This run uses the ASAP7 PDK with modified .lib files. The gates' delay, capacitance and power values were changed, so the results differ from those of the original ASAP7. The other PDK files (.lef, .gds, wire RC) are unchanged.

`config.mk`:
```
export PLATFORM = asap7
export DESIGN_NAME = hamming_rx_deframer
export DESIGN_NICKNAME = d
export VERILOG_FILES = /design/src/rtl/hamming_pkg.sv /design/src/rtl/hamming_sat_counter.sv /design/src/rtl/hamming_rx_deframer.sv
export SDC_FILE = /design/constraint.sdc
export NUM_CORES = 1
export LEC_CHECK = 0
export ABC_AREA = 1
export BUFFER_PORTS_ARGS = -buffer_cell BUFx2_ASAP7_75t_R
export CAP_MARGIN = 0
export CORE_ASPECT_RATIO = 1.25
export CORE_UTILIZATION = 40
export CORNER = WC
export DETAILED_ROUTE_END_ITERATION = 6
export PLACE_DENSITY_LB_ADDON = 0.25
export SETUP_SLACK_MARGIN = 50.0
export SLEW_MARGIN = 20
export SYNTH_ARGS = -nofsm -noshare
export SYNTH_HDL_FRONTEND = slang
export SYNTH_SLANG_ARGS = --single-unit
export WC_NLDM_LIB_FILES = /design/modified/asap7sc7p5t_AO_RVT_SS_nldm_211120.lib /design/modified/asap7sc7p5t_INVBUF_RVT_SS_nldm_220122.lib /design/modified/asap7sc7p5t_OA_RVT_SS_nldm_211120.lib /design/modified/asap7sc7p5t_SIMPLE_RVT_SS_nldm_211120.lib /design/modified/asap7sc7p5t_SEQ_RVT_SS_nldm_220123.lib
```
`constraint.sdc`:
```
# times in ps, capacitances in fF
create_clock -name clk -period 320 [get_ports clk]
set_input_delay 64 -clock clk [delete_from_list [all_inputs] [get_ports clk]]
set_output_delay 64 -clock clk [all_outputs]
set_load 1 [all_outputs]
```
`src/rtl/hamming_pkg.sv`:
```
// Shared constants and FSM encoding for the Hamming(7,4) receive deframer.
package hamming_pkg;

  localparam int CODE_W     = 7;
  localparam int DATA_CNT_W = 3;

  typedef enum logic [1:0] {
    IDLE = 2'd0,
    DATA = 2'd1,
    STOP = 2'd2
  } state_t;

endpackage

```
`src/rtl/hamming_sat_counter.sv`:
```
// Saturating event counter; a clear takes priority over a same-cycle increment.
module hamming_sat_counter #(
  parameter int W = 8
) (
  input  logic         clk,
  input  logic         rst,
  input  logic         clr,
  input  logic         inc,
  output logic [W-1:0] count
);

  // count register, holds at all-ones instead of wrapping
  always_ff @(posedge clk) begin
    if (rst) begin
      count <= {W{1'b0}};
    end else if (clr) begin
      count <= {W{1'b0}};
    end else if (inc && (count != {W{1'b1}})) begin
      count <= count + W'(1);
    end
  end

endmodule

```
`src/rtl/hamming_rx_deframer.sv`:
```
// Serial deframer: start(0) + 7 code bits + stop(1) into a one-deep
// valid/ready holding register feeding the Hamming(7,4) corrector.
module hamming_rx_deframer
  import hamming_pkg::*;
#(
  parameter bit MSB_FIRST = 1'b1,
  parameter int CNT_W     = 8
) (
  input  logic             clk,
  input  logic             rst,
  input  logic             bit_in,
  input  logic             bit_valid,
  input  logic             parity_sel,
  input  logic             code_ready,
  output logic [7:1]       code_out,
  output logic             code_valid,
  output logic             parity_type_out,
  output logic             frame_err,
  output logic             overrun,
  input  logic             cnt_clr,
  output logic [CNT_W-1:0] frame_err_cnt,
  output logic [CNT_W-1:0] overrun_cnt
);

  state_t                state_r;
  state_t                next_state_s;
  logic [CODE_W-1:0]     shift_r;
  logic [DATA_CNT_W-1:0] cnt_r;
  logic                  par_r;
  logic                  load_s;
  logic                  ovr_s;
  logic                  ferr_s;

  // state register
  always_ff @(posedge clk) begin
    if (rst) begin
      state_r <= IDLE;
    end else begin
      state_r <= next_state_s;
    end
  end

  // next-state logic, advances only on strobed bits
  always_comb begin
    next_state_s = state_r;
    if (bit_valid) begin
      case (state_r)
        IDLE: begin
          if (!bit_in) begin
            next_state_s = DATA;
          end else begin
            next_state_s = IDLE;
          end
        end
        DATA: begin
          if (cnt_r == DATA_CNT_W'(CODE_W - 1)) begin
            next_state_s = STOP;
          end else begin
            next_state_s = DATA;
          end
        end
        STOP:    next_state_s = IDLE;
        default: next_state_s = IDLE;
      endcase
    end else begin
      next_state_s = state_r;
    end
  end

  // stop-bit outcome: load, overrun drop or framing error
  always_comb begin
    load_s = 1'b0;
    ovr_s  = 1'b0;
    ferr_s = 1'b0;
    if (bit_valid && (state_r == STOP)) begin
      if (bit_in) begin
        // the holding register counts as free if it drains this same cycle
        if (!code_valid || code_ready) begin
          load_s = 1'b1;
        end else begin
          ovr_s = 1'b1;
        end
      end else begin
        ferr_s = 1'b1;
      end
    end else begin
      load_s = 1'b0;
      ovr_s  = 1'b0;
      ferr_s = 1'b0;
    end
  end

  // shift register, bit counter and per-frame parity selection
  always_ff @(posedge clk) begin
    if (rst) begin
      shift_r <= {CODE_W{1'b0}};
      cnt_r   <= {DATA_CNT_W{1'b0}};
      par_r   <= 1'b0;
    end else if (bit_valid) begin
      case (state_r)
        IDLE: begin
          if (!bit_in) begin
            cnt_r <= {DATA_CNT_W{1'b0}};
            par_r <= parity_sel;
          end
        end
        DATA: begin
          if (MSB_FIRST) begin
            shift_r <= {shift_r[CODE_W-2:0], bit_in};
          end else begin
            shift_r <= {bit_in, shift_r[CODE_W-1:1]};
          end
          cnt_r <= cnt_r + DATA_CNT_W'(1);
        end
        default: begin
          cnt_r <= cnt_r;
        end
      endcase
    end
  end

  // output holding register and status pulses
  always_ff @(posedge clk) begin
    if (rst) begin
      code_out        <= 7'b0000000;
      code_valid      <= 1'b0;
      parity_type_out <= 1'b0;
      frame_err       <= 1'b0;
      overrun         <= 1'b0;
    end else begin
      frame_err <= ferr_s;
      overrun   <= ovr_s;
      if (load_s) begin
        code_out        <= shift_r;
        parity_type_out <= par_r;
        code_valid      <= 1'b1;
      end else if (code_valid && code_ready) begin
        code_valid <= 1'b0;
      end
    end
  end

  hamming_sat_counter #(.W(CNT_W)) u_frame_err_cnt (
    .clk   (clk),
    .rst   (rst),
    .clr   (cnt_clr),
    .inc   (frame_err),
    .count (frame_err_cnt)
  );

  hamming_sat_counter #(.W(CNT_W)) u_overrun_cnt (
    .clk   (clk),
    .rst   (rst),
    .clr   (cnt_clr),
    .inc   (overrun),
    .count (overrun_cnt)
  );

endmodule
```
`asap7_excerpts/config.mk`:
```
# Excerpt of asap7/config.mk
# The design's config.mk overrides what is set with ?=.
export DONT_USE_CELLS          = *x1p*_ASAP7* *xp*_ASAP7*
export DONT_USE_CELLS          += SDF* ICG*
export IO_PLACER_H             ?= M4
export IO_PLACER_V             ?= M5
export PLACE_DENSITY ?= 0.60
export MIN_ROUTING_LAYER       ?= M2
export MIN_CLK_ROUTING_LAYER   ?= M4
export MAX_ROUTING_LAYER       ?= M7
```
`asap7_excerpts/tech.lef`:
```
# Excerpt of asap7/lef/asap7_tech_1x_201209.lef
LAYER M2
  TYPE ROUTING ;
  DIRECTION HORIZONTAL ;
  WIDTH 0.018 ;
  PITCH 0.045 0.036 ;
END M2
LAYER M3
  TYPE ROUTING ;
  DIRECTION VERTICAL ;
  PITCH 0.036 ;
  WIDTH 0.018 ;
END M3
LAYER M4
  TYPE ROUTING ;
  DIRECTION HORIZONTAL ;
  PITCH 0.048 ;
  WIDTH 0.024 ;
END M4
LAYER M5
  TYPE ROUTING ;
  DIRECTION VERTICAL ;
  PITCH 0.048 ;
  WIDTH 0.024 ;
END M5
LAYER M6
  TYPE ROUTING ;
  DIRECTION HORIZONTAL ;
  PITCH 0.064 ;
  WIDTH 0.032 ;
END M6
LAYER M7
  TYPE ROUTING ;
  DIRECTION VERTICAL ;
  PITCH 0.064 ;
  WIDTH 0.032 ;
  TYPE ROUTING ;
  DIRECTION VERTICAL ;
END M7
# Excerpt of asap7/lef/asap7sc7p5t_28_R_1x_220121a.lef
SITE asap7sc7p5t
  CLASS CORE ;
  SIZE 0.054 BY 0.270 ;
END asap7sc7p5t
```
`asap7_excerpts/setRC.tcl`:
```
# Excerpt of asap7/setRC.tcl
# kohm/um and fF/um, for estimates until the routed wires are extracted.
set_layer_rc -layer M2 -resistance 4.62311E-02 -capacitance 1.84542E-01
set_layer_rc -layer M3 -resistance 3.63251E-02 -capacitance 1.53955E-01
set_layer_rc -layer M4 -resistance 2.03083E-02 -capacitance 1.89434E-01
set_layer_rc -layer M5 -resistance 1.93005E-02 -capacitance 1.71593E-01
set_layer_rc -layer M6 -resistance 1.18619E-02 -capacitance 1.76146E-01
set_layer_rc -layer M7 -resistance 1.25311E-02 -capacitance 1.47030E-01
set_wire_rc -signal -resistance 3.23151E-02 -capacitance 1.73323E-01
set_wire_rc -clock -resistance 5.13971E-02 -capacitance 1.44549E-01
```
`asap7_excerpts/modified/cells.lib`:
```
/* modified .lib: these are not the original PDK's values */
/* An excerpt, not the whole library; the values are the modified ones that the flow read. It holds,
   for a selection of cell families, the type with the most total area after synthesis of run 1. It
   also covers part of the worst setup path after layout of run 1. Some of that path's arcs have
   their delay table, with only the index points near the path's slews and loads. The other tables
   are samples, cut to their first index points. Units and nominal conditions, the same in each
   file, are given once. Everything else is left out. */
/* /design/modified/asap7sc7p5t_AO_RVT_SS_nldm_211120.lib (modified) */
library (asap7sc7p5t_AO_RVT_SS_nldm_211120) {
  delay_model : table_lookup;
  capacitive_load_unit (1,ff);
  leakage_power_unit : "1pW";
  time_unit : "1ps";
  voltage_unit : "1V";
  nom_voltage : 0.63;
  lu_table_template (delay_template_7x7_x1) {
    variable_1 : input_net_transition;
    variable_2 : total_output_net_capacitance;
  }
  cell (AO21x1_ASAP7_75t_R) {
    area : 0.08748;
    leakage_power () {
      value : 1739.17;
    }
    pin (Y) {
      direction : output;
      function : "(A1 * A2) + (B)";
      timing () {
        related_pin : "A1";
        timing_sense : positive_unate;
        timing_type : combinational;
        cell_rise (delay_template_7x7_x1) {
          index_1 ("5, 10, 20");
          index_2 ("0.72, 1.44");
          values ( \
            "21.0961, 25.5853", \
            "22.1757, 26.6675", \
            "24.2637, 28.7262" \
          );
        }
      }
    }
    pin (A1) {
      direction : input;
      capacitance : 0.735744;
    }
    pin (A2) {
      direction : input;
      capacitance : 0.7554;
    }
    pin (B) {
      direction : input;
      capacitance : 0.756672;
    }
  }
}
/* /design/modified/asap7sc7p5t_INVBUF_RVT_SS_nldm_220122.lib (modified) */
library (asap7sc7p5t_INVBUF_RVT_SS_nldm_211120) {
  lu_table_template (delay_template_7x7_x1) {
    variable_1 : input_net_transition;
    variable_2 : total_output_net_capacitance;
  }
  power_lut_template (power_template_7x7_x1) {
    variable_1 : input_transition_time;
    variable_2 : total_output_net_capacitance;
  }
  cell (BUFx2_ASAP7_75t_R) {
    area : 0.0729;
    leakage_power () {
      value : 3715.22;
    }
    pin (Y) {
      direction : output;
      function : "A";
      timing () {
        related_pin : "A";
        timing_sense : positive_unate;
        timing_type : combinational;
        cell_rise (delay_template_7x7_x1) {
          index_1 ("10, 20, 40");
          index_2 ("1.44, 2.88");
          values ( \
            "18.939, 22.7704", \
            "21.5258, 25.3227", \
            "26.4254, 30.237" \
          );
        }
      }
    }
    pin (A) {
      direction : input;
      capacitance : 0.75975;
    }
  }
  cell (INVx1_ASAP7_75t_R) {
    area : 0.04374;
    leakage_power () {
      value : 1074.88;
    }
    pin (Y) {
      direction : output;
      function : "!A";
      timing () {
        related_pin : "A";
        timing_sense : negative_unate;
        timing_type : combinational;
        cell_rise (delay_template_7x7_x1) {
          index_1 ("40, 80");
          index_2 ("1.44, 2.88");
          values ( \
            "15.0227, 20.6672", \
            "20.1608, 27.9574" \
          );
        }
      }
      internal_power () {
        related_pin : "A";
        rise_power (power_template_7x7_x1) {
          index_1 ("5, 10");
          index_2 ("0.72, 1.44, 2.88");
          values ( \
            "0.0651973, 0.0662038, 0.0669193", \
            "0.0633336, 0.0647682, 0.0656116" \
          );
        }
      }
    }
    pin (A) {
      direction : input;
      capacitance : 0.850786;
    }
  }
}
/* /design/modified/asap7sc7p5t_OA_RVT_SS_nldm_211120.lib (modified) */
library (asap7sc7p5t_OA_RVT_SS_nldm_211120) {
  lu_table_template (delay_template_7x7_x1) {
    variable_1 : input_net_transition;
    variable_2 : total_output_net_capacitance;
  }
  cell (OAI21x1_ASAP7_75t_R) {
    area : 0.11664;
    leakage_power () {
      value : 3150.2;
    }
    pin (Y) {
      direction : output;
      function : "(!A1 * !A2) + (!B)";
      timing () {
        related_pin : "A1";
        timing_sense : negative_unate;
        timing_type : combinational;
        cell_rise (delay_template_7x7_x1) {
          index_1 ("5, 10, 20");
          index_2 ("0.72, 1.44");
          values ( \
            "14.6587, 19.1947", \
            "16.0272, 20.5416", \
            "18.9619, 23.4877" \
          );
        }
      }
    }
    pin (A1) {
      direction : input;
      capacitance : 1.08993;
    }
    pin (A2) {
      direction : input;
      capacitance : 0.926829;
    }
    pin (B) {
      direction : input;
      capacitance : 1.23761;
    }
  }
}
/* /design/modified/asap7sc7p5t_SIMPLE_RVT_SS_nldm_211120.lib (modified) */
library (asap7sc7p5t_SIMPLE_RVT_SS_nldm_211120) {
  lu_table_template (delay_template_7x7_x1) {
    variable_1 : input_net_transition;
    variable_2 : total_output_net_capacitance;
  }
  power_lut_template (power_template_7x7_x1) {
    variable_1 : input_transition_time;
    variable_2 : total_output_net_capacitance;
  }
  cell (AND3x1_ASAP7_75t_R) {
    area : 0.08748;
    leakage_power () {
      value : 2563.26;
    }
    pin (Y) {
      direction : output;
      function : "(A * B * C)";
      timing () {
        related_pin : "A";
        timing_sense : positive_unate;
        timing_type : combinational;
        cell_rise (delay_template_7x7_x1) {
          index_1 ("5, 10, 20");
          index_2 ("0.72, 1.44, 2.88");
          values ( \
            "31.3921, 37.1028, 47.01", \
            "32.5771, 38.2541, 48.1896", \
            "35.2933, 40.987, 50.9155" \
          );
        }
      }
    }
    pin (A) {
      direction : input;
      capacitance : 0.801055;
    }
    pin (B) {
      direction : input;
      capacitance : 0.746254;
    }
    pin (C) {
      direction : input;
      capacitance : 0.745101;
    }
  }
  cell (NAND2x1_ASAP7_75t_R) {
    area : 0.08748;
    leakage_power () {
      value : 1356.47;
    }
    pin (Y) {
      direction : output;
      function : "(!A) + (!B)";
      timing () {
        related_pin : "A";
        timing_sense : negative_unate;
        timing_type : combinational;
        cell_rise (delay_template_7x7_x1) {
          index_1 ("5, 10, 20");
          index_2 ("0.72, 1.44");
          values ( \
            "12.6808, 16.7017", \
            "14.0737, 18.1291", \
            "17.0706, 21.1015" \
          );
        }
      }
    }
    pin (A) {
      direction : input;
      capacitance : 1.22087;
    }
    pin (B) {
      direction : input;
      capacitance : 1.22027;
    }
  }
  cell (NOR2x1_ASAP7_75t_R) {
    area : 0.08748;
    leakage_power () {
      value : 1474.26;
    }
    pin (Y) {
      direction : output;
      function : "(!A * !B)";
      timing () {
        related_pin : "A";
        timing_sense : negative_unate;
        timing_type : combinational;
        cell_rise (delay_template_7x7_x1) {
          index_1 ("5, 10, 20");
          index_2 ("0.72, 1.44");
          values ( \
            "12.2713, 16.3634", \
            "13.7076, 17.83", \
            "16.1939, 20.3472" \
          );
        }
      }
      internal_power () {
        related_pin : "B";
        rise_power (power_template_7x7_x1) {
          index_1 ("5, 10, 20");
          index_2 ("0.72, 1.44, 2.88");
          values ( \
            "0.216666, 0.219819, 0.221551", \
            "0.210857, 0.214639, 0.217804", \
            "0.206171, 0.209248, 0.213972" \
          );
        }
      }
    }
    pin (A) {
      direction : input;
      capacitance : 1.11884;
    }
    pin (B) {
      direction : input;
      capacitance : 1.13723;
    }
  }
  cell (OR3x1_ASAP7_75t_R) {
    area : 0.08748;
    leakage_power () {
      value : 1802.61;
    }
    pin (Y) {
      direction : output;
      function : "(A) + (B) + (C)";
      timing () {
        related_pin : "A";
        timing_sense : positive_unate;
        timing_type : combinational;
        cell_rise (delay_template_7x7_x1) {
          index_1 ("5, 10, 20");
          index_2 ("0.72, 1.44");
          values ( \
            "18.0958, 22.68", \
            "19.7362, 24.3431", \
            "23.0078, 27.5902" \
          );
        }
      }
    }
    pin (A) {
      direction : input;
      capacitance : 0.571146;
    }
    pin (B) {
      direction : input;
      capacitance : 0.531339;
    }
    pin (C) {
      direction : input;
      capacitance : 0.531881;
    }
  }
  cell (XOR2x2_ASAP7_75t_R) {
    area : 0.16038;
    leakage_power () {
      value : 6945.13;
    }
    pin (Y) {
      direction : output;
      function : "(A * !B) + (!A * B)";
      timing () {
        related_pin : "A";
        timing_sense : positive_unate;
        timing_type : combinational;
        when : "!B";
        cell_rise (delay_template_7x7_x1) {
          index_1 ("5, 10, 20");
          index_2 ("1.44, 2.88, 5.76");
          values ( \
            "23.0016, 27.2531, 34.5783", \
            "24.0158, 28.2582, 35.5783", \
            "25.763, 30.0052, 37.3136" \
          );
        }
      }
    }
    pin (A) {
      direction : input;
      capacitance : 0.965871;
    }
    pin (B) {
      direction : input;
      capacitance : 1.02732;
    }
  }
}
/* /design/modified/asap7sc7p5t_SEQ_RVT_SS_nldm_220123.lib (modified) */
library (asap7sc7p5t_SEQ_RVT_SS_nldm_220123) {
  lu_table_template (delay_template_7x7) {
    variable_1 : input_net_transition;
    variable_2 : total_output_net_capacitance;
  }
  power_lut_template (passive_power_template_7x1) {
    variable_1 : input_transition_time;
  }
  cell (DFFHQNx1_ASAP7_75t_R) {
    area : 0.2916;
    leakage_power () {
      value : 4124.19;
    }
    pin (QN) {
      direction : output;
      function : "IQN";
      timing () {
        related_pin : "CLK";
        timing_sense : non_unate;
        timing_type : rising_edge;
        cell_fall (delay_template_7x7) {
          index_1 ("20, 40, 80");
          index_2 ("2.88, 5.76, 11.52");
          values ( \
            "78.5235, 94.1467, 119.681", \
            "84.1246, 99.7505, 125.33", \
            "92.8371, 108.461, 134.05" \
          );
        }
      }
    }
    pin (CLK) {
      direction : input;
      capacitance : 0.535966;
      internal_power () {
        when : "(!D * !QN)";
        fall_power (passive_power_template_7x1) {
          index_1 ("5, 10");
          values ( \
            "0.419711, 0.417755" \
          );
        }
      }
    }
    pin (D) {
      direction : input;
      capacitance : 0.629671;
    }
    ff (IQN,IQNN) {
      clocked_on : "CLK";
      next_state : "!D";
    }
  }
}
```
(results with the modified .lib)
* The excerpt's cells in the synthesized netlist of run 1
Instances and area:
- DFFHQNx1 | count 40, area of all instances 11.664 um^2
- NOR2x1 | count 41, area of all instances 3.587 um^2
- INVx1 | count 46, area of all instances 2.012 um^2
- OAI21x1 | count 14, area of all instances 1.633 um^2
- AO21x1 | count 18, area of all instances 1.575 um^2
- NAND2x1 | count 16, area of all instances 1.400 um^2
- XOR2x2 | count 5, area of all instances 0.802 um^2
- OR3x1 | count 4, area of all instances 0.350 um^2
- AND3x1 | count 3, area of all instances 0.262 um^2
- BUFx2 | count 3, area of all instances 0.219 um^2
- types not in the excerpt (14) | count 47, area of all instances 6.153 um^2
- all cells | count 237, area of all instances 29.656 um^2

* Worst setup path after layout of run 1, arc by arc
Loads are pin plus wire capacitance. Wire resistance can move a delay away from a plain table lookup.
Launch: path type reg-to-output, clock arrival at the launching flip-flop 62.4 ps
Arc by arc:
- DFFHQNx1 | timing arc CLK->QN, transitions rise->fall, wire delay to the input 0.0 ps, slew at the input 47.1 ps, output load 4.92 fF, cell delay 96.5 ps
- INVx1 | timing arc A->Y, transitions fall->rise, wire delay to the input 0.4 ps, slew at the input 63.6 ps, output load 2.42 fF, cell delay 22.6 ps
- BUFx2 | timing arc A->Y, transitions rise->rise, wire delay to the input 0.2 ps, slew at the input 28.4 ps, output load 1.17 fF, cell delay 22.8 ps
At the end point: data arrival time 205.1 ps, required time 256.0 ps, slack 50.9 ps

(results with the modified .lib)
==> results of run 1 <==
[per-layer routing]
metal | share of wire, % | global-route usage (%)
M4 | 5.5 | 2.01
M3 | 50 | 10.9
M7 | 0 | 0
M5 | 3.2 | 1.93
M6 | 0 | 0
M2 | 41 | 11.4
[sequential cells by signal, summed over array words and instances (netlist names)]
name	cells
frame_err	1
u_frame_err_cnt.count	8
u_overrun_cnt.count	8
state_r	2
code_valid	1
parity_type_out	1
par_r	1
cnt_r	3
shift_r	7
overrun	1
code_out	7
[worst min path at each step]
stage,to,startpoint,depth (start not counted),slack [ps]
after floorplan,shift_r[6]$_SDFFE_PP0P_,shift_r[6]$_SDFFE_PP0P_,1,66
after global placement,shift_r[6]$_SDFFE_PP0P_,shift_r[6]$_SDFFE_PP0P_,1,69
after detailed placement,shift_r[6]$_SDFFE_PP0P_,shift_r[6]$_SDFFE_PP0P_,1,69
after CTS,par_r$_SDFFE_PP0P_,parity_sel,3,22
after global routing,par_r$_SDFFE_PP0P_,parity_sel,3,22
final,par_r$_SDFFE_PP0P_,parity_sel,3,25
[power by group through the flow]
stage | combinational [mW] | sequential, mW | clock [mW]
after CTS | 0.0184 | 0.112 | 0.0648
final | 0.0188 | 0.112 | 0.0629
after global routing | 0.0196 | 0.112 | 0.0679
after floorplan | 0.0145 | 0.117 | 0
after detailed placement | 0.0179 | 0.117 | 0
after global placement | 0.0179 | 0.117 | 0
[critical path, delay by kind of cell (launching register included)]
kind                   cells  cell delay (ps)
DFF                        1               97
buffers and inverters      2               45
[through the flow]
stage	hold slack [ps]	power [mW]
4_1_cts	22.4	0.195
2_1_floorplan	65.7	0.131
3_5_place_dp	68.7	0.135
6_report	24.8	0.194
3_3_place_gp	68.6	0.134
5_1_grt	21.6	0.199
[Yosys cell counts]
| master | n | area share, % |
|---|---|---|
| OR3x1_ASAP7_75t_R | 4 | 1.2 |
| XOR2x2_ASAP7_75t_R | 5 | 2.7 |
| AND3x1_ASAP7_75t_R | 3 | 0.88 |
| AOI22x1_ASAP7_75t_R | 1 | 0.49 |
| NAND3x1_ASAP7_75t_R | 5 | 2.7 |
| AO21x1_ASAP7_75t_R | 18 | 5.3 |
| NOR2x2_ASAP7_75t_R | 8 | 3.9 |
| OR4x1_ASAP7_75t_R | 2 | 0.69 |
| INVx2_ASAP7_75t_R | 3 | 0.59 |
| AND4x1_ASAP7_75t_R | 1 | 0.34 |
| NOR2x1_ASAP7_75t_R | 41 | 12 |
| NOR3x1_ASAP7_75t_R | 3 | 1.6 |
| OAI21x1_ASAP7_75t_R | 14 | 5.5 |
| BUFx6f_ASAP7_75t_R | 1 | 0.49 |
| AND2x2_ASAP7_75t_R | 2 | 0.59 |
| BUFx2_ASAP7_75t_R | 3 | 0.74 |
| AO21x2_ASAP7_75t_R | 2 | 0.69 |
| OA21x2_ASAP7_75t_R | 1 | 0.34 |
| AOI21x1_ASAP7_75t_R | 12 | 4.7 |
| NAND2x1_ASAP7_75t_R | 16 | 4.7 |
| DFFHQNx1_ASAP7_75t_R | 40 | 39 |
| AO31x2_ASAP7_75t_R | 2 | 1.6 |
| NAND2x2_ASAP7_75t_R | 4 | 2.0 |
| INVx1_ASAP7_75t_R | 46 | 6.8 |
[cells by family after synthesis]
logic type / synth area share, %
AO/OA/AOI/OAI: 18.6
buffers and inverters: 8.60
XOR/XNOR: 2.70
AND/OR/NAND/NOR: 30.7
flip-flops: 39.3
[area by class of cell]
cell class / instances / share of cell area (%)
clock inverter: 2 / 0.313
sequential: 40 / 31.3
multi-input combinational: 145 / 42.1
inverter: 49 / 5.95
clock buffer: 6 / 1.45
tap: 70 / 5.48
timing repair buffer: 65 / 13.3
[what timing repair did]
| item | CTS | global route |
|---|---|---|
| setup buffers | 8 | 17 |
| pin swaps | 1 | 6 |
| resized for setup | 2 | 9 |
| gates cloned | 1 | 0 |
| setup endpoints to repair | 17 | 18 |
==> run summary, run 1 <==
Summing all non-filler instances in the final layout gives an area of between 30 and 40 um^2. Clock tree synthesis found a total of 40 sinks. The first global-routing pass estimated 807 um of wire. The endpoint kind of the worst setup timing path is a primary output. The sequential cell area is around 12 um^2.

The iteration-0 DRC count of the detailed router came out at 12. The filler cells instantiated in the layout total approximately 410. The max capacitance violation total came out at 0.

The cell row count came out at 35. The per-cell via count in the routed design is roughly 5.3. The I/O pin count came out at 34.

Combinational logic burns approximately a tenth of the power. At the end of the flow the core is filled with cells to roughly half. The proportion of power drawn by the clock network is approximately a third.

The worst register-to-register path has a depth of 7. The internal cell power is around 0.14 mW. The M3 wire length came out at 235 um. The count of nets after finishing came out at roughly 310. The floorplan step set the die height to 11.6 um. The final hold violation count came to 0. The max-slew violation total from the final report came out at 0. The flow ran to the end, and the final reports show no timing, DRC or antenna violations. The library cell used most frequently in the layout, excluding fill and tap cells, is BUFx2_ASAP7_75t_R. Clock-pin slew was measured on the worst setup and hold paths at 47 ps.

The total number of vias is 1998. The library cells used most frequently in the layout, excluding fill and tap cells, are BUFx2_ASAP7_75t_R, INVx1_ASAP7_75t_R, NOR2x1_ASAP7_75t_R. CTS built an H-tree with a depth of 2. The reg2reg setup slack is around 55 ps. The destination of the worst register-to-register timing path is code_out[7]$_SDFFE_PP0P_. The cell area power density is roughly 5200 mW/mm^2. The count of nets left with antenna violations after detail routing is 0. After layout, the worst path uses between 80 and 90% of the clock period. Global routing consumed, over all layers together, 5.39% of the routing resources. The total of flip-flops plus latches after synthesis came out at 40. The cell count after placement is roughly 340. Along the worst path, the maximum fanout reaches 4.

The total inserted antenna cells is 0. The total iterations of the first detailed-routing run is 2. Port buffering added 33 buffers.

The synthesized net count is 244. The share of total power dissipated in sequential elements is just under 60%. Summing all multi-input logic gate instances after layout gives 15.7 um^2. Setup repair after global routing could not meet its margin everywhere.

For this block, wires on M2 add up to slightly below 200 um. For this run, the top clock speed supported by timing is approximately 3700 MHz. VDD sags by at most 2.13 mV. The number of buffers added by the clock tree synthesis step came out at 5. The starting utilization of the core area came out at just over 40%. Walking the worst path, the cells encountered are INVx1 -> BUFx2. The worst stage delay on the critical path came out at 97 ps. The worst register-to-register path begins at state_r[0]$_SDFFE_PP0P_. The number of instances in the synthesized netlist is approximately 240.

The worst endpoint data arrival time came out at ~210 ps. Between clock sinks in the finished design, the worst skew comes to approximately 7.4 ps. The worst endpoint required time is 256 ps.

The capture point of the worst path is overrun_cnt[2]. The estimated wirelength of the detail-placed design is approximately 360 um. The total overflow left after global routing is 0. For this run, the number of Yosys warnings is 1. In this run the deepest clock path goes through 2 buffers.

The average instance area after synthesis came out at 0.125 um^2. The wire length after detailed routing came out at around 470 um. The filler-free cell count of the finished design is between 300 and 400. Prior to clock tree synthesis, the placed netlist has a worst setup slack of around 29 ps.

The area growth from synthesis to layout came out at 25.7%. At the end of routability-driven placement, the weighted congestion stood at 0.531. Net switching is 29.5% of the power. At the pin with the least slew margin, the transition time is approximately 120 ps.

The number of global-route vias before repair came out at approximately 1900. The number of different library cells used by synthesis comes to 24. The startpoint type of the worst setup path is a register. Among all stages on the critical path, the largest delay is contributed by DFFHQNx1_ASAP7_75t_R. The minimum setup slack in the final design is around 51 ps. The register area share after synthesis is a little under 40%. The area of the die came out at approximately 110 um^2. The largest net degree at the start of global routing came out at 21. The power spent charging and discharging nets is about 0.057 mW.

The hold buffer count at CTS is 0. The path class of the tightest hold or removal check is input port to register. The clock latency at the later pin of the worst-skew pair is between 60 and 70 ps. Setup violations remaining at the end of the flow were counted as 0. Setup total negative slack on the finished layout was measured at 0 ps. The share of layout cells above drive strength 1 came out at roughly 35%. The remaining max-slew budget at the tightest pin is ~63%. For this design the static power due to leakage is approximately 730 nW.

Tracing the worst setup path back leads to its startpoint at u_overrun_cnt.count[2]$_SDFFE_PP0P_. The cell area reported after detailed placement came out at 34.3 um^2. The cell area after synthesis is roughly 30 um^2. The TritonCTS clock tree is built. The M4 wire length is 26 um. The tree is rooted in a BUFx2_ASAP7_75t_R. The final critical path time including I/O delays and setup came out at between 200 and 300 ps.

In the routed design, unresolved DRC markers number 0. The critical path is of the register to primary output type. The die boundary width is a little under 10 um. In this run the standard cell core region covers 72.5 um^2.

Dividing the detail-routed wire length by the instance count gives roughly 1.3 um.
Note: power is estimated with default switching activity, not from simulation.
==> run 2, diff against run 1 <==
--- a/config.mk
+++ b/config.mk
@@ -5,7 +5,7 @@
 export SDC_FILE = /design/constraint.sdc
 export NUM_CORES = 1
 export LEC_CHECK = 0
-export ABC_AREA = 1
+export ABC_AREA = 0
 export BUFFER_PORTS_ARGS = -buffer_cell BUFx2_ASAP7_75t_R
 export CAP_MARGIN = 0
 export CORE_ASPECT_RATIO = 1.25
==> constraint.sdc (replaced) <==
# times in ps, capacitances in fF
create_clock -name clk -period 250 [get_ports clk]
set_input_delay 50 -clock clk [delete_from_list [all_inputs] [get_ports clk]]
set_output_delay 50 -clock clk [all_outputs]
set_load 1 [all_outputs]
(results with the modified .lib)
==> run 2 against run 1 <==
  * Final cell count grew 0.27%
  * Synthesized cell count shrank 12%
  * Largest power group unchanged
  * The flow now finishes with violations (negative setup slack)
  * First-iteration DRC count grew to 3.4 times the previous value
  * Global-route usage grew 1.4 points
  * Clock power grew 46%
  * Sequential power grew 29%
  * Die area shrank 5.9%
  * Worst hold slack lost 20 ps
  * Register-to-register slack lost 83 ps
  * Sequential share of layout area shrank 1.5 points
  * Via count grew 11%
  * Highest routed layer unchanged
  * Critical endpoint is now u_frame_err_cnt.count[5]$_SDFFE_PP0P_
==> run summary, run 2 <==
The hold buffer count at CTS came to 0 (unchanged). The post-route M2 wirelength is 216 um (+10%). The area of the core region came out at 67.4 um^2 (-7.0%). The M3 wire length is 289 um (+23%). Setup repair after global routing could not meet its margin everywhere. The worst setup path is captured at a register. Yosys attributes the largest share of cell area to DFFHQNx1_ASAP7_75t_R, AOI211x1_ASAP7_75t_R, OA211x2_ASAP7_75t_R, INVx1_ASAP7_75t_R, OR4x1_ASAP7_75t_R. The startpoint type of the worst setup path is a register. The tightest min-delay check is of the input port to register type.

The area growth from synthesis to layout came out at 42.3%. Of all cell types, the one taking the most synthesized area is DFFHQNx1_ASAP7_75t_R. The destination of the worst register-to-register timing path is u_frame_err_cnt.count[5]$_SDFFE_PP0P_. The largest fanout on the critical path is 4 (unchanged). The count of nets left with antenna violations after detail routing came out at 0 (unchanged). The number of buffers added by the clock tree synthesis step is 5 (unchanged). The max-slew violation total from the final report came out at 0 (unchanged). The final critical path time including I/O delays and setup is 278 ps. The post-route setup TNS is -259 ps (-259 ps). By count the netlist is led by DFFHQNx1_ASAP7_75t_R, INVx1_ASAP7_75t_R, OA211x2_ASAP7_75t_R. The number of instances in the synthesized netlist is 208 (-12%). The cell area reported after detailed placement is 34.0 um^2 (-0.81%). The total inserted antenna cells came out at 0 (unchanged). The global-route wire length before repair was 949 um (+18%). The M4 wire length was 33 um (+27%). The leakage dissipation came out at 976 nW (+33%). The cell area power density is 6840 mW/mm^2 (+32%). The estimated wirelength of the detail-placed design came out at 392 um (+9.9%). The library cells used most frequently in the layout, excluding fill and tap cells, are BUFx3_ASAP7_75t_R, BUFx2_ASAP7_75t_R, DFFHQNx1_ASAP7_75t_R. The portion of synthesized cell area occupied by the leading cell type is 42.4% (+3.1 points). The per-cell via count in the routed design is 5.86 (+11%). The per-cell routed wire length came to 1.47 um (+17%). The starting utilization of the core area is 40.8% (-0.12 points). The cell area after synthesis came out at 27.5 um^2 (-7.2%). The synthesized net count came out at 215 (-12%).

The number of buffers and inverters on the critical path came to 0 (-2). The async set-reset flop share out of synthesis is 0% (unchanged). The total chip power is 0.268 mW (+38%). The highest clock rate is between 3000 and 4000 MHz. The final setup skew is 6.44 ps (-0.918 ps). The reg2reg setup slack came to -28 ps (-83 ps). The count of input and output buffers is 33 (unchanged).

The capture point of the worst path is u_frame_err_cnt.count[5]$_SDFFE_PP0P_. The final reports fail on negative setup slack. The cell count after placement is 331 (-3.5%). The flip-flop cell with the highest count after synthesis is DFFHQNx1_ASAP7_75t_R.

The average instance area after synthesis is 0.132 um^2 (+5.7%). The final non-filler cell area is 39.1 um^2 (+5.0%). The minimum setup slack in the final design came out at -28.5 ps (-79.4 ps). The worst hold slack is 4.94 ps (-19.9 ps). The die boundary width was 9.42 um (-2.9%).

The number of global-route vias before repair came to 2252 (+18%). The final hold violation count came out at 0 (unchanged). The slowest stage of the critical path belongs to the cell OR5x1_ASAP7_75t_R. DFFHQNx1_ASAP7_75t_R is the most common cell in the netlist. The max capacitance violation total was 0 (unchanged).

The TritonCTS clock tree is built. The signal on the critical path passes through OR5x1 -> OR4x2 -> OA211x2. The distinct cell type count of the synthesized netlist came out at 22 (-8.3%). The total number of vias is 2216 (+11%). The worst endpoint data arrival time was 344 ps (+139 ps). The clock latency at the later pin of the worst-skew pair came out at 63 ps (about the same). The most common cell after layout, fill and taps aside is BUFx3_ASAP7_75t_R. The count of nets after finishing came to 316 (+0.96%). The largest net degree at the start of global routing is 14 (-33%). The count of yosys warnings during synthesis was 1 (unchanged).

The maximum level of the CTS H-tree was 2 (unchanged). The share of layout cells above drive strength 1 came out at 54.5% (+20 points). The y dimension of the die came to 11.3 um (-3.1%). In this design, the largest share of critical-path delay is due to simple AND/OR/NAND/NOR gates. The maximum VDD drop came to 1.94 mV (-8.7%). The cell row count is 34 (-2.9%). The I/O pin count is 34 (unchanged). The start point of the critical path is u_frame_err_cnt.count[0]$_SDFFE_PP0P_. The worst stage delay on the critical path came out at 87 ps (-10 ps). The wire length after detailed routing is 556 um (+17%). The remaining max-slew budget at the tightest pin came out at 66.0% (+3.2 points). The clock transition at the registers of the reported paths came out at 48 ps (about the same). The total iterations of the first detailed-routing run came to 3 (+1). The worst register-to-register path begins at u_frame_err_cnt.count[0]$_SDFFE_PP0P_. The flow ran to the end, but the final reports show violations. The overall fraction of global-route tracks in use came to 6.82% (+1.4 points). The global-route congestion overflow total came out at 0 (unchanged). The number of clock sinks came out at 40 (unchanged). The final period utilization came out at 111%. The largest registers in the layout are u_frame_err_cnt.count (8), u_overrun_cnt.count (8). The filler-free cell count of the finished design came out at 378 (+0.27%). The iteration-0 DRC count of the detailed router is 41 (+29). The transition at the pin with the smallest max-transition slack is 109 ps (-10.2 ps).

The critical path class is register to register. The remaining routing DRC violations is 0 (unchanged). The length in cells of the worst reg-to-reg path is 3 (-4). The area of the die came out at 106 um^2 (-5.9%). The register area share after synthesis was 42.4% (+3.1 points). The total of flip-flops plus latches after synthesis came out at 40 (unchanged). The clock tree buffer depth came out at 2 (unchanged). The worst endpoint required time came out at 316 ps (+60 ps). The tree is rooted in a BUFx2_ASAP7_75t_R. The number of endpoints failing setup at the final stage came to 28 (+28). The number of stages on the worst setup path came out at 3 (+1). The placer's final routability congestion estimate came to 0.530 (-0.11%).
==> run 2: changes by cell type in the layout (fill, tap and decap cells not counted), moves of 13 or more <==
cell,previous run,this run
NOR2x1_ASAP7_75t_R,40,9
BUFx2_ASAP7_75t_R,62,48
OA211x2_ASAP7_75t_R,0,15
AOI211x1_ASAP7_75t_R,0,13
INVx1_ASAP7_75t_R,44,23
AO21x1_ASAP7_75t_R,18,5
BUFx3_ASAP7_75t_R,6,53
==> run 2: through the flow <==
stage                     setup slack, ps  util, %
after detailed placement            -28.1     50.4
after global routing                -31.8     58.1
after CTS                           -26.3     57.2
after global placement              -26.6     50.4
after floorplan                     -56.8        -
final                               -28.5     58.1
==> run 2: cell families after synthesis <==
group                  count (synthesis)  synth area share, %
buffers and inverters                 49                 8.85
AOI/OAI and AO/OA                     52                 25.1
and+or+nand+nor                       67                 23.6
DFF                                   40                 42.4
==> run 2: per-layer routing <==
layer / track usage [%] / up-vias / share of wire, %
M1: - / 936 / -
M2: 13.9 / 1185 / 39
M3: 14.8 / 75 / 52
M4: 2.06 / 20 / 5.9
M5: 2.11 / 0 / 3.1
M6: 0 / 0 / 0
M7: 0 / - / 0
==> run 2: final cells by class <==
class / count / area [um^2]
Fill cell: 365 / 28.3
Clock inverter: 1 / 0.0729
Inverter: 39 / 1.94
Multi-Input combinational cell: 120 / 14.0
Timing Repair Buffer: 103 / 8.79
Sequential cell: 40 / 11.7
Clock buffer: 7 / 0.714
Tap cell: 68 / 1.98
==> run 2: power by group <==
| part | switching (mW) | leakage (nW) | internal (mW) |
|---|---|---|---|
| clock network | 0.0585 | 23.9 | 0.0336 |
| logic | 0.0168 | 818 | 0.0134 |
| registers | 0.00296 | 134 | 0.142 |
| total | 0.0782 | 976 | 0.189 |
==> run 2: how the worst min path moves through the flow <==
stage	startpoint	depth (start not counted)	to
after floorplan	bit_valid	2	state_r[1]$_SDFFE_PP0P_
after global placement	parity_type_out$_SDFFE_PP0P_	1	parity_type_out$_SDFFE_PP0P_
after detailed placement	code_out[6]$_SDFFE_PP0P_	1	code_out[6]$_SDFFE_PP0P_
after CTS	rst	2	state_r[1]$_SDFFE_PP0P_
after global routing	rst	2	state_r[1]$_SDFFE_PP0P_
final	rst	2	state_r[1]$_SDFFE_PP0P_
==> run 2: repair_timing <==
item                                    in CTS  in global routing
endpoints found under the setup margin      67                 67
resized for setup                           60                  8
hold endpoints to repair                     0                  0
gates cloned                                 1                  0
pin swaps                                   29                 10
setup buffers                               34                  4
==> run 3, diff against run 2 <==
--- a/config.mk
+++ b/config.mk
@@ -5,7 +5,7 @@
 export SDC_FILE = /design/constraint.sdc
 export NUM_CORES = 1
 export LEC_CHECK = 0
-export ABC_AREA = 0
+export ABC_AREA = 1
 export BUFFER_PORTS_ARGS = -buffer_cell BUFx2_ASAP7_75t_R
 export CAP_MARGIN = 0
 export CORE_ASPECT_RATIO = 1.25
@@ -13,6 +13,7 @@
 export CORNER = WC
 export DETAILED_ROUTE_END_ITERATION = 6
 export PLACE_DENSITY_LB_ADDON = 0.25
+export RECOVER_POWER = 50
 export SETUP_SLACK_MARGIN = 50.0
 export SLEW_MARGIN = 20
 export SYNTH_ARGS = -nofsm -noshare
(results with the modified .lib)
==> run 3 against run 2 <==
  * The run still ends with negative setup slack unresolved
  * Sequential share of layout area fell by 3.7 points
  * Via count grew 5.0%
  * Combinational power down 15%
  * Clock skew up 2.8 ps
  * Fmax rose by 7.3%
  * Clock-buffer cell count is 2 lower
  * Global-route usage is 0.58 points lower
  * Routed wire length rose by 2.0%
  * Utilization increased by 3.5 points
  * Critical path type unchanged
==> run summary, run 3 (synthesis gave the netlist of run 1 again) <==
The per-cell routed wire length came out at 1.27 um (-14%). The worst slack at placement came to -11.6 ps (+16.5 ps). The I/O pin count is 34 (unchanged). The final period utilization came out at 104% (-7.6 points).

The cell row count is 35 (+2.9%). The total number of vias is 2326 (+5.0%). The number of clock sinks came out at 40 (unchanged). Leaving out fill and tap cells, the most frequent cell in the layout is BUFx2_ASAP7_75t_R. The total inserted antenna cells came out at 0 (unchanged). Leaving out fill and tap cells, the most frequent cells in the layout are BUFx2_ASAP7_75t_R, BUFx3_ASAP7_75t_R, DFFHQNx1_ASAP7_75t_R. The placer's final routability congestion estimate is 0.546 (+3.0%). The number of buffers added by the clock tree synthesis step came out at 5 (unchanged). The count of input and output buffers is 33 (unchanged). The estimated wirelength of the detail-placed design is 389 um (-0.82%). The minimum setup slack in the final design is -9.50 ps (+19.0 ps). The count of nets left with antenna violations after detail routing came out at 0 (unchanged).

The sequential power share is 57.7% (+3.7 points). The largest net degree at the start of global routing is 20 (+6). The transition at the pin with the smallest max-transition slack is 103 ps (-5.57 ps). The area of the core region was 72.5 um^2 (+7.5%). The filler-free cell count of the finished design came to 448 (+19%). The overall fraction of global-route tracks in use was 6.24% (-0.58 points). The global-route congestion overflow total is 0 (unchanged). The max capacitance violation total came out at 0 (unchanged).

The die boundary width came out at 9.70 um (+3.0%). The hold buffer count at CTS is 0 (unchanged). In the final layout, the registers with the most flip-flops are u_frame_err_cnt.count (8), u_overrun_cnt.count (8). The area of the die was 113 um^2 (+6.3%). The cell area power density is 5550 mW/mm^2 (-19%). The total iterations of the first detailed-routing run is 2 (-1). The remaining routing DRC violations came out at 0 (unchanged). The maximum VDD drop came out at 2.24 mV (+15%). The worst hold slack came out at 11.7 ps (+6.76 ps). The M3 wire length is 317 um (+9.7%). The max-slew violation total from the final report is 0 (unchanged). The worst endpoint data arrival time is 307 ps (-37 ps). The maximum level of the CTS H-tree is 2 (unchanged). The TritonCTS clock tree is built.

The final hold violation count came out at 0 (unchanged). The clock latency at the later pin of the worst-skew pair came out at 65 ps (about the same). The worst hold path belongs to the class input port to register. The final critical path time including I/O delays and setup came out at 259 ps (-19.0 ps). The internal cell power is 0.167 mW (-11%). The largest fanout on the critical path is 4 (unchanged). The total chip power is 0.248 mW (-7.4%). Setup repair after global routing could not meet its margin everywhere.

The switching share of power is 32.1% (+2.9 points). The starting utilization of the core area came out at 40.9% (+0.12 points). The M4 wire length is 32 um (-3.0%).

The highest clock rate came to 3850 MHz (+7.3%). The proportion of power drawn by the clock network came out at 31.6% (-2.8 points). The wire length after detailed routing was 567 um (+2.0%).

The clock tree buffer depth came out at 2 (unchanged). The iteration-0 DRC count of the detailed router is 39 (-4.9%). The number of global-route vias before repair is 2294 (+1.9%).

The worst setup path is launched from a register. The share of layout cells above drive strength 1 came out at 53.2% (-1.3 points). The combinational power share came out at 10.7% (-0.9 points). The global-route wire length before repair is 938 um (-1.2%). CTS placed an instance of BUFx2_ASAP7_75t_R at the clock tree root. The per-cell via count in the routed design came out at 5.19 (-11%).

The clock transition at the registers of the reported paths came out at 52 ps (+5 ps). The critical path class is register to register. The post-route M2 wirelength came out at 203 um (-6.0%).

The cell area reported after detailed placement was 37.2 um^2 (+9.3%). The run finished, with violations left. The checks that failed: negative setup slack. The worst setup path is captured at a register. The count of nets after finishing came out at 384 (+22%). The y dimension of the die is 11.6 um (+3.1%). The worst endpoint required time is 297 ps (-18 ps).

The number of endpoints failing setup at the final stage came out at 18 (-36%). The remaining max-slew budget at the tightest pin is 67.8% (+1.7 points). The area growth from synthesis to layout came out at 50.5%. The final setup skew is 9.29 ps (+2.85 ps).

The leakage dissipation came to 1140 nW (+16%). The final non-filler cell area was 44.6 um^2 (+14%). The cell count after placement is 374 (+13%). The power spent charging and discharging nets came out at 0.0797 mW (+1.9%).
==> run 3: changes by cell type in the layout (fill, tap and decap cells not counted), sizes merged, moves of 10 or more <==
cell	delta
INV	+12
OA211	-15
NAND2	+12
BUF	+30
AO21	+15
OAI21	+10
AOI211	-13
OR4	-11
NOR2	+42
==> run 3: routing by layer <==
metal	vias up	track usage, %	part of all wire [%]
M1	1010	-	-
M2	1224	11.5	36
M3	72	14.7	56
M4	20	2.15	5.6
M5	0	1.56	2.5
M6	0	0	0
M7	-	0	0
==> run 3: path summary, 6_finish.rpt <==
path	startpoint	end	slack [ps]	depth (start not counted)
max	u_overrun_cnt.count[0]$_SDFFE_PP0P_	u_overrun_cnt.count[3]$_SDFFE_PP0P_	-9	7
min	parity_sel	par_r$_SDFFE_PP0P_	12	3
max reg2reg	u_overrun_cnt.count[0]$_SDFFE_PP0P_	u_overrun_cnt.count[3]$_SDFFE_PP0P_	-9	7
min reg2reg	shift_r[6]$_SDFFE_PP0P_	shift_r[6]$_SDFFE_PP0P_	71	1
==> run 3: per-stage QoR <==
stage | setup TNS [ps] | util [%]
finish | -59.7 | 61.6
global route | -310 | 61.6
CTS | -73.3 | 59.8
detailed placement | -84.0 | 51.3
global placement | -55.1 | 51.3
floorplan | -113 | -
==> run 3: repair_timing <==
| item | in CTS | in global routing |
|---|---|---|
| gates cloned | 1 | 1 |
| pin swaps | 26 | 19 |
| setup endpoints to repair | 66 | 67 |
| resized for setup | 67 | 13 |
| setup buffers | 49 | 15 |
==> run 3: final cells by class <==
class                           count  area [um^2]
Clock buffer                        5        0.365
Timing Repair Buffer              135         11.1
Tap cell                           70         2.04
Inverter                           49         2.42
Sequential cell                    40         11.7
Fill cell                         387         27.8
Multi-Input combinational cell    146         16.8
Clock inverter                      3        0.204
==> run 3: power groups by stage <==
stage	clock [mW]	sequential [mW]	combinational, mW
2_1_floorplan	0	0.149	0.0185
3_3_place_gp	0	0.149	0.0250
3_5_place_dp	0	0.149	0.0251
4_1_cts	0.0795	0.143	0.0258
5_1_grt	0.0836	0.143	0.0276
6_report	0.0784	0.143	0.0264
==> run 3: critical path: stages (launching register included) <==
cell	delay [ps]
DFFHQNx1_ASAP7_75t_R	82
BUFx3_ASAP7_75t_R	28
NOR2x2_ASAP7_75t_R	25
BUFx3_ASAP7_75t_R	31
AO31x2_ASAP7_75t_R	29
NAND2x1_ASAP7_75t_R	11
INVx1_ASAP7_75t_R	8
AND2x2_ASAP7_75t_R	26
